`src/rtl/chacha_blk_ctr_seq.sv`:
```
// Block-counter sequencer for the ChaCha20 keystream path: hands one counter
// value per keystream block to the core over valid/ready, per message.
module chacha_blk_ctr_seq #(
   parameter int unsigned      CTR_W      = 32,
   parameter logic [CTR_W-1:0] INIT_VAL   = CTR_W'(1),
   parameter int unsigned      LEN_W      = 16,
   parameter bit               ALLOW_WRAP = 1'b0
) (
   input  logic             clk,
   input  logic             rst,
   input  logic             freeze,
   input  logic             load,
   input  logic [CTR_W-1:0] load_val,
   input  logic             start,
   input  logic [LEN_W-1:0] num_blocks,
   input  logic             blk_ready,
   output logic             blk_valid,
   output logic [CTR_W-1:0] count,
   output logic [LEN_W-1:0] remaining,
   output logic             busy,
   output logic             done,
   output logic             wrapped,
   output logic             exhausted
);

   typedef enum logic {
      IDLE,
      ISSUE
   } state_t;

   state_t state;
   logic   done_q;
   logic   wrapped_q;

   assign busy      = (state == ISSUE);
   assign blk_valid = busy & ~freeze;
   assign done      = done_q & ~freeze;
   assign wrapped   = wrapped_q & ~freeze;

   // NOTE: sequential state uses non-blocking assignments only, so every branch
   // below sees the pre-edge values of count/remaining/exhausted.
   always_ff @(posedge clk or negedge rst) begin
      if (!rst) begin
         state     <= IDLE;
         count     <= INIT_VAL;
         remaining <= '0;
         exhausted <= 1'b0;
         done_q    <= 1'b0;
         wrapped_q <= 1'b0;
      end else begin
         // NOTE: pulses default low each cycle so they are exactly one cycle wide.
         done_q    <= 1'b0;
         wrapped_q <= 1'b0;
         if (!freeze) begin
            case (state)
               IDLE: begin
                  if (load) begin
                     count     <= load_val;
                     exhausted <= 1'b0;
                  end
                  // A same-cycle load clears exhaustion before the start is judged.
                  if (start && (!exhausted || load)) begin
                     if (num_blocks == '0) begin
                        done_q <= 1'b1;
                     end else begin
                        remaining <= num_blocks;
                        state     <= ISSUE;
                     end
                  end
               end
               ISSUE: begin
                  if (blk_ready) begin
                     if ((count == '1) && !ALLOW_WRAP) begin
                        // Last usable counter went out; truncate rather than reuse keystream.
                        exhausted <= 1'b1;
                        remaining <= '0;
                        state     <= IDLE;
                        done_q    <= 1'b1;
                     end else begin
                        count <= count + CTR_W'(1);
                        if (count == '1) begin
                           wrapped_q <= 1'b1;
                        end
                        remaining <= remaining - LEN_W'(1);
                        if (remaining == LEN_W'(1)) begin
                           state  <= IDLE;
                           done_q <= 1'b1;
                        end
                     end
                  end
               end
            endcase
         end
      end
   end

endmodule
```
`config.mk`:
```
export PLATFORM = ihp-sg13g2
export DESIGN_NAME = chacha_blk_ctr_seq
export DESIGN_NICKNAME = d
export VERILOG_FILES = /design/src/rtl/chacha_blk_ctr_seq.sv
export SDC_FILE = /design/constraint.sdc
export NUM_CORES = 1
export LEC_CHECK = 0
export BUFFER_PORTS_ARGS = -buffer_cell sg13g2_buf_2
export CORE_ASPECT_RATIO = 1.1
export CORE_UTILIZATION = 30
export DETAILED_ROUTE_END_ITERATION = 6
export GPL_ROUTABILITY_DRIVEN = 0
export PLACE_DENSITY_LB_ADDON = 0.05
export SLEW_MARGIN = 30
export SYNTH_ARGS = -nofsm -noshare
export SYNTH_HDL_FRONTEND = slang
export SYNTH_SLANG_ARGS = --single-unit
```
`constraint.sdc`:
```
create_clock -name clk -period 1.3 [get_ports clk]
set_input_delay 0.325 -clock clk [delete_from_list [all_inputs] [get_ports clk]]
set_output_delay 0.325 -clock clk [all_outputs]
set_load 0.05 [all_outputs]
```
* Word level (Yosys, flattened, before mapping)
Index checks and enable logic that the tools add are counted.
Storage, ports and cells: output and inout bits 53, word-level logic and storage cells 52, bits of input ports 54, register bits 51
Cells by class: equal/unequal tests 8, add/sub/neg operators 2, muxes and demuxes 26, reductions and logical operators 7, bitwise logic cells 4
Operators by type and width (number):
- $mux W32 | 3
- $mux W16 | 4
- $pmux W32 S2 | 1
- $add A32 B1 Y32 const B | 1
- $eq A32 B32 Y1 const B | 1
- $pmux W16 S2 | 1
- $eq A16 B1 Y1 const B | 1
- $logic_not A16 Y1 | 1
- $sub A16 B1 Y16 const B | 1
- $mux W1 | 14
- $reduce_and A4 Y1 | 3
- $ne A2 B2 Y1 const B | 5
- $pmux W1 S2 | 3
- $and A1 B1 Y1 | 2
- $ne A2 B1 Y1 const B | 1
- $not A1 Y1 | 2
- $logic_and A1 B1 Y1 | 1
- $logic_not A1 Y1 | 1
- $logic_or A1 B1 Y1 | 1

* Logic depth before layout (Yosys ltp)
Gate-level depths: netlist (run 1).
depth in word-level cells 6, depth in mapped cells 9, mapped depth without buffers 6

* Worst setup path after synthesis (run 1)
OpenSTA, ideal clock, no wires.
path kind register to register, start register state, in the netlist busy, end register count[5], cell stages (with the launch flop) 8, library setup time 0.118 ns, required time 1.182 ns, setup slack -0.439 ns, arrival time 1.621 ns, period minus slack after synthesis 1.739 ns, path buffers 2, cell sequence dfrbpq_1 -> buf_1 -> nor2b_1 -> nand2_1 -> buf_4 -> nor4_1 -> or3_1 -> and3_1
On the way: longest elaborated chain between the ends 3, elaborated cells between the ends (all ways) 6, classes of those cells eq/ne (3); mux (1); bitwise (1); reduce/logical (1)
RTL lines:
- start, declared | line 31 | state_t state;
- start signal, assigned | line 44 | state <= IDLE;
- start signal, assigned | line 67 | state <= ISSUE;
- start signal, assigned | line 77 | state <= IDLE;
- $not A1 Y1
- $ne A2 B2 Y1 (no line)
- $reduce_and A4 Y1 (no line)
- end signal, assigned | line 58 | count <= load_val;
- end signal, assigned | line 80 | count <= count + CTR_W'(1);
- end, declared | line 18 | output logic [CTR_W-1:0] count,
Parallel ways exist; a longest one is shown, timed or not. A chain may end at the register's enable or synchronous reset.

* Worst setup path in the final report (run 1)
start register count[8], end register count[30]
On the way: longest elaborated chain between the ends 4, elaborated cells between the ends (all ways) 7, classes of those cells add/sub (1); eq/ne (2); mux (3); reduce/logical (1)
RTL lines:
- $add A32 B1 Y32 | line 80
- $mux W32 | line 73 | if ((count == '1) && !ALLOW_WRAP) begin
- $mux W32 | line 72 | if (blk_ready) begin
- $pmux W32 S2 | line 55 | case (state)
Parallel ways exist; a longest one is shown, timed or not. The select of a mux whose other input is x is not followed.

==> run metrics, run 1 <==
status=finished with violations; failing checks=setup timing; global route overflow=0; crit path capture type=flip-flop; Slew Limit Fails=0; Final setup viols=39; synthesized net count=slightly above 500; Worst-path clk slew=0.03 ns; CP Launch Type=flip-flop; most frequent cells after synthesis=o21ai_1 (74), nand2_1 (54), dfrbpq_1 (51); biggest area consumer among synthesized cells=dfrbpq_1; Ys Warns=1; Place WS=-0.287 ns; CP most frequent cell=or4_1; worst min-delay path category=flip-flop to flip-flop; Peak VDD IR=~9.5 mV; main combinational cell family by area after synthesis=simple AND/OR/NAND/NOR gates; Clock Path Buffers=2; antenna fix cells=0; Max H-tree Level=3; die area=about 32,000 sq um; clock buffer count from CTS=9; Hold Worst Slack=about 0.31 ns; Skew-Pair Late Insertion Delay=0.18 ns; Yosys cell types=32; I/O Buffers=105; overall power=5.30 mW; vias per cell=about 6; Die Y=roughly 190 microns; vias in the first global route=4,351; Compound-Gate Fraction of Synth Area=0.195; FMAX=slightly above 700 MHz; I/O pin total=107; mux share of post-synthesis cell area=0; critical path data required time=1.36 ns; share of layout cells above drive strength 1=0.327; pin count of the biggest net entering global routing=9; Power Density=579 nW/um^2; tap cell count=0; Yosys reg bits=between 50 and 60; Final nets=roughly 770; Seq/Total Area, Yosys=0.401; vias=around 4,200; xor and xnor area share after synthesis=0; Post-Syn Area per Cell=approximately 14 sq um; Simple-Gate Fraction of Synth Area=0.330; Core Region=20,200 sq um; maximum capacitance violations=0; most numerous cell in the Yosys netlist=o21ai_1; Least-Margin Pin Slew=0.263 ns; total track usage=0.0826; Layout Utilization=0.454; clk_skew=slightly below 0.007 ns; crit-path max cell delay=between 0.2 and 0.25 ns; CTS root buf=buf_8; area grow syn2layout=46.8%; final worst-path cycle share=1.07; Post-CTS Hold Fix Bufs=0; Post-synth top flop=dfrbpq_1; row cnt=39; DP HPWL=15,800 microns; Fin Setup TNS=-1.48 ns; min Tclk post-route=1.40 ns; crit-path cells=nand4_1 -> buf_2 -> or4_1 -> or4_1 -> buf_8 -> nor3_2 -> a221oi_1 -> a21o_1; DRT antenna net count=0; Final Hold Viols=0; CP max stage cell=or4_1; Gate Count Post-Synth=454; hold depth=2; antenna violations before repair=0; final setup margin=-0.0966 ns; TritonCTS clock tree=built; R2R depth=8; first-pass GRT wire length=29,800 microns; DR iter-0 viols=about 200; CP arrival=around 1.5 ns; final WL=slightly below 20,000 microns; dominant cells by area after synthesis=dfrbpq_1 (40%), o21ai_1 (11%), nand2_1 (6.3%); First-pass DRT Iterations=5; WL/cell=27.4 microns; RSZ-0062 raised after global routing=true; Pleak=727 nW; initial core utilization=0.309; Slew headroom=0.895; post-synth design cell area=6230 sq um; Die Wd=172 microns; Clock Sink Count=51; critical path peak fanout=5; WS Path Type=flip-flop to flip-flop; DRC viols=0; post-synth top area share=0.401; max-fanout violation count=0
==> power by group <==
part | switching, mW | internal, mW
Sequential | 0.107 | 2.54
Combinational | 1.11 | 0.560
Clock | 0.442 | 0.540
==> kinds of logic (layout without fill, tap and decap cells) <==
logic type      after synthesis  in the layout
buf+inv                      54            319
compound gates              125            125
other cells                   1              1
simple gates                223            223
flops                        51             51
==> layout by cell type, fill, tap and decap left out <==
master,instances
a21oi_1,21
nand3b_1,3
tielo,1
nor2_2,7
nor3_1,18
or4_1,3
or3_1,6
o21ai_1,74
nand2b_1,10
a21o_1,7
a22oi_1,14
nor2b_1,18
buf_2,131
nand2_2,5
nand3_1,15
or2_1,4
a221oi_1,6
and4_1,4
and2_1,10
nor4_2,16
dfrbpq_1,28
buf_16,1
buf_4,9
inv_1,25
nor3_2,11
nor2b_2,1
dfrbpq_2,23
a21oi_2,3
and4_2,1
buf_1,126
and3_1,2
nor2_1,22
buf_8,27
nand2_1,51
nand4_1,10
nor4_1,6
==> sequential cells by signal, summed over array words and instances (netlist names) <==
| signal | flops |
|---|---|
| exhausted | 1 |
| remaining | 16 |
| done_q | 1 |
| count | 32 |
| busy | 1 |
==> repair_timing <==
action,CTS,global route
pin swaps,41,26
setup buffers,15,13
setup endpoints to repair,48,50
gates cloned,0,0
resized for setup,31,22
==> worst paths after layout <==
path                               startpoint            end  slack, ns
worst max-delay path                 count[8]      count[30]       -0.1
worst min-delay path            remaining[14]  remaining[14]       0.31
worst max register to register       count[8]      count[30]       -0.1
worst min register to register  remaining[14]  remaining[14]       0.31
max in group asynchronous                 rst       count[8]       0.47
min in group asynchronous                 rst      count[26]       0.40
==> cell type report <==
type                       count  area [sq um]
clock buffer                  11           227
clock inverter                 5          27.2
fill                        1324         11000
inverter                      20           109
multi-input combinational    348          3550
sequential                    51          2540
tie                            1          7.26
timing repair buffer         283          2690
==> stage by stage <==
step                cell area (sq um)  std cells
floorplan                        6310        454
global placement                 8230        678
detailed placement               8230        678
CTS                              8890        709
global route                     9150        719
finish                           9150        719
==> critical path, delay by kind of cell, from the launching register on <==
kind	cells	cell delay, ns
simple gates	4	0.67
compound gates	2	0.23
buf+inv	2	0.20
flops	1	0.18
==> layer usage <==
metal	routed length [microns]	track usage	vias up
Metal5	0	0	-
Metal1	-	-	2186
Metal4	532	0	0
Metal2	10600	0.212	1929
Metal3	8550	0.127	84
(Power assumes the default switching activity.)
==> run 2: changes to the inputs <==
--- a/config.mk
+++ b/config.mk
@@ -5,12 +5,14 @@
 export SDC_FILE = /design/constraint.sdc
 export NUM_CORES = 1
 export LEC_CHECK = 0
+export ABC_AREA = 1
 export BUFFER_PORTS_ARGS = -buffer_cell sg13g2_buf_2
 export CORE_ASPECT_RATIO = 1.1
 export CORE_UTILIZATION = 30
 export DETAILED_ROUTE_END_ITERATION = 6
 export GPL_ROUTABILITY_DRIVEN = 0
 export PLACE_DENSITY_LB_ADDON = 0.05
+export SKIP_CTS_REPAIR_TIMING = 1
 export SLEW_MARGIN = 30
 export SYNTH_ARGS = -nofsm -noshare
 export SYNTH_HDL_FRONTEND = slang
==> run metrics, run 2 <==
post-synth design cell area=6110 sq um (-1.9%); NetSw=2.19 mW (+32%); RR Startpoint=count[0]; Routed Metal2 length=8530 microns (-20%); Slew Limit Fails=0 (unchanged); Clock Sink Count=51 (unchanged); antenna fix cells=0 (unchanged); synthesized net count=530 (+4.3%); vias in the first global route=3,850 (-12%); tap cell count=0 (unchanged); I/O pin total=107 (unchanged); CP arrival=2.59 ns (+1.13 ns); Die Y=185 microns (-0.77%); FMAX=395 MHz (-45%); worst min-delay path category=flip-flop to flip-flop; post-synth top area share=0.409 (+0.00770); Die Wd=171 microns (-0.76%); max reg flops=32 (unchanged); max-fanout violation count=0 (unchanged); Clk pwr share=0.150 (-0.036); RSZ-0062 raised after global routing=true; final setup margin=-1.23 ns (-1.13 ns); vias=3,665 (-13%); row cnt=39 (unchanged); commonest non-fill, non-tap cell in the layout=buf_1; Seq/Total Area, Yosys=0.409 (+0.00770); clock buffer count from CTS=9 (unchanged); dominant cells by area after synthesis=dfrbpq_1 (41%), nand2_1 (12%), o21ai_1 (9.5%); CTS root buf=buf_8; I/O Buffers=105 (unchanged); Core Region=20,000 sq um (-0.70%); initial core utilization=0.305 (-0.00371); Clock Path Buffers=2 (unchanged); top flop regs=count: 32 flops, remaining: 16 flops; Metal4 wire len=175 microns (-67%); Worst-path clk slew=0.03 ns (about the same); DP HPWL=12,900 microns (-18%); routed wl Metal3=6940 microns (-19%); Skew-Pair Late Insertion Delay=0.18 ns (about the same); maximum capacitance violations=0 (unchanged); Max H-tree Level=3 (unchanged); Power Density=722 nW/um^2 (+25%); Power Internal=4.05 mW (+11%); WS Path Type=flip-flop to flip-flop; global route overflow=0 (unchanged); Final setup viols=51 (+31%); DRC viols=0 (unchanged); CP startpoint=count[0]; DR iter-0 viols=146 (-26%); area occupied by registers=2510 sq um (-1.3%); overall power=6.24 mW (+18%); Post-synth top flop=dfrbpq_1; total track usage=0.0674 (-0.0152); WL/cell=21.2 microns (-23%); Layout Utilization=0.431 (-0.0222); die area=31,600 sq um (-1.5%); sequential share of power=0.457 (-0.043); most frequent cells after synthesis=nand2_1 (100), inv_1 (79), o21ai_1 (64); Pleak=750 nW (+3.1%); status=finished with violations; Slew headroom=0.900 (+0.00458); Gate Count Post-Synth=476 (+4.8%); first-pass GRT wire length=24,200 microns (-19%); antenna violations before repair=0 (unchanged); area grow syn2layout=41.3%; critical path data required time=1.36 ns (about the same); Ys Warns=1 (unchanged); TritonCTS clock tree=built; failing checks=setup timing; Peak VDD IR=10.6 mV (+11%); combinational share of power=0.393 (+0.078); reg2reg end=busy; final WL=15,600 microns (-21%); First-pass DRT Iterations=4 (-1); worst reg-to-reg setup slack=-1.23 ns (-1.13 ns); R2R depth=21 (+13); largest reg by FF count=count; area of the multi-input gates=3010 sq um (-15%); Least-Margin Pin Slew=0.251 ns (-0.0115 ns); Sw Ratio=0.350 (+0.0375); final worst-path cycle share=1.95 (+0.871); pin count of the biggest net entering global routing=9 (unchanged); CP Launch Type=flip-flop; vias per cell=4.97 (-15%); most frequent cells in the layout=buf_1 (135), buf_2 (115), inv_1 (83); Yosys reg bits=51 (unchanged); DRT antenna net count=0 (unchanged); min Tclk post-route=2.53 ns (+1.13 ns); clk_skew=0.00260 ns (-0.00427 ns); Critical Path Sink=busy; most numerous cell in the Yosys netlist=nand2_1; crit path capture type=flip-flop; share of layout cells above drive strength 1=0.265 (-0.0623); critical path peak fanout=3 (-2); Yosys cell types=25 (-22%); Final nets=788 (+2.6%); Post-Syn Area per Cell=12.8 sq um (-6.4%); # fillers=1,316 (-0.60%); Final Hold Viols=0 (unchanged); biggest area consumer among synthesized cells=dfrbpq_1
==> run 2: kinds of logic after synthesis <==
kind of cell	share of synthesized area
AND/OR/NAND/NOR	0.275
AO/OA/AOI/OAI	0.156
buffers and inverters	0.126
flip-flops	0.409
XOR/XNOR	0.0332
other	0.00119
==> run 2: worst min-delay path by stage <==
stage | to | slack [ns] | cells past startpoint | start
after global placement | exhausted | 0.33 | 2 | exhausted
after global routing | exhausted | 0.34 | 2 | exhausted
after floorplan | count[0] | 0.35 | 2 | count[0]
after detailed placement | exhausted | 0.32 | 2 | exhausted
after CTS | exhausted | 0.33 | 2 | exhausted
final | exhausted | 0.31 | 2 | exhausted
==> run 2: routing by layer <==
layer   vias to the layer above  share of wire  GRT usage
Metal5                        -              0          0
Metal4                        0          0.011          0
Metal3                       29           0.44      0.108
Metal2                     1552           0.55      0.168
Metal1                     2084              -          -
==> run 2: layout make-up <==
cell class	count	area share
Tie cell	1	0.000840
Timing Repair Buffer	267	0.280
Clock inverter	5	0.00315
Sequential cell	51	0.290
Multi-Input combinational cell	323	0.348
Inverter	81	0.0534
Clock buffer	9	0.0246
==> run 2: power groups by stage <==
stage	clock network (mW)	registers, mW	logic [mW]
finish	0.936	2.85	2.45
detailed placement	0	2.87	2.39
global placement	0	2.87	2.38
global route	1.03	2.89	2.67
floorplan	0	3.56	0.817
CTS	0.969	2.85	2.40
==> run 2: worst max-delay path: stages, from the launching register on <==
cell and delay (ns):
dfrbpq_2 0.21, inv_8 0.02, nand3_1 0.12, nor3_2 0.11
nand4_1 0.16, nor3_2 0.11, nand4_1 0.15, nor3_2 0.12
nand4_1 0.16, nor3_2 0.11, nand4_1 0.17, nor3_2 0.11
nand4_1 0.11, buf_2 0.11, nor3_2 0.09, nand3_1 0.13
buf_2 0.13, buf_8 0.08, nand2_2 0.03, nand2b_1 0.09
nand2_1 0.06, o21ai_1 0.04
==> run 2: metrics by stage <==
| step | TNS, ns | area [sq um] | hold slack (ns) | instances | worst slack [ns] |
|---|---|---|---|---|---|
| finish | -61.04 | 8640 | 0.313 | 737 | -1.23 |
| global route | -76.55 | 8640 | 0.339 | 737 | -1.54 |
| CTS | -66.66 | 8390 | 0.335 | 736 | -1.35 |
| detailed placement | -65.81 | 8150 | 0.324 | 722 | -1.33 |
| global placement | -61.89 | 8150 | 0.327 | 722 | -1.26 |
| floorplan | -74.24 | 6170 | 0.346 | 476 | -1.50 |
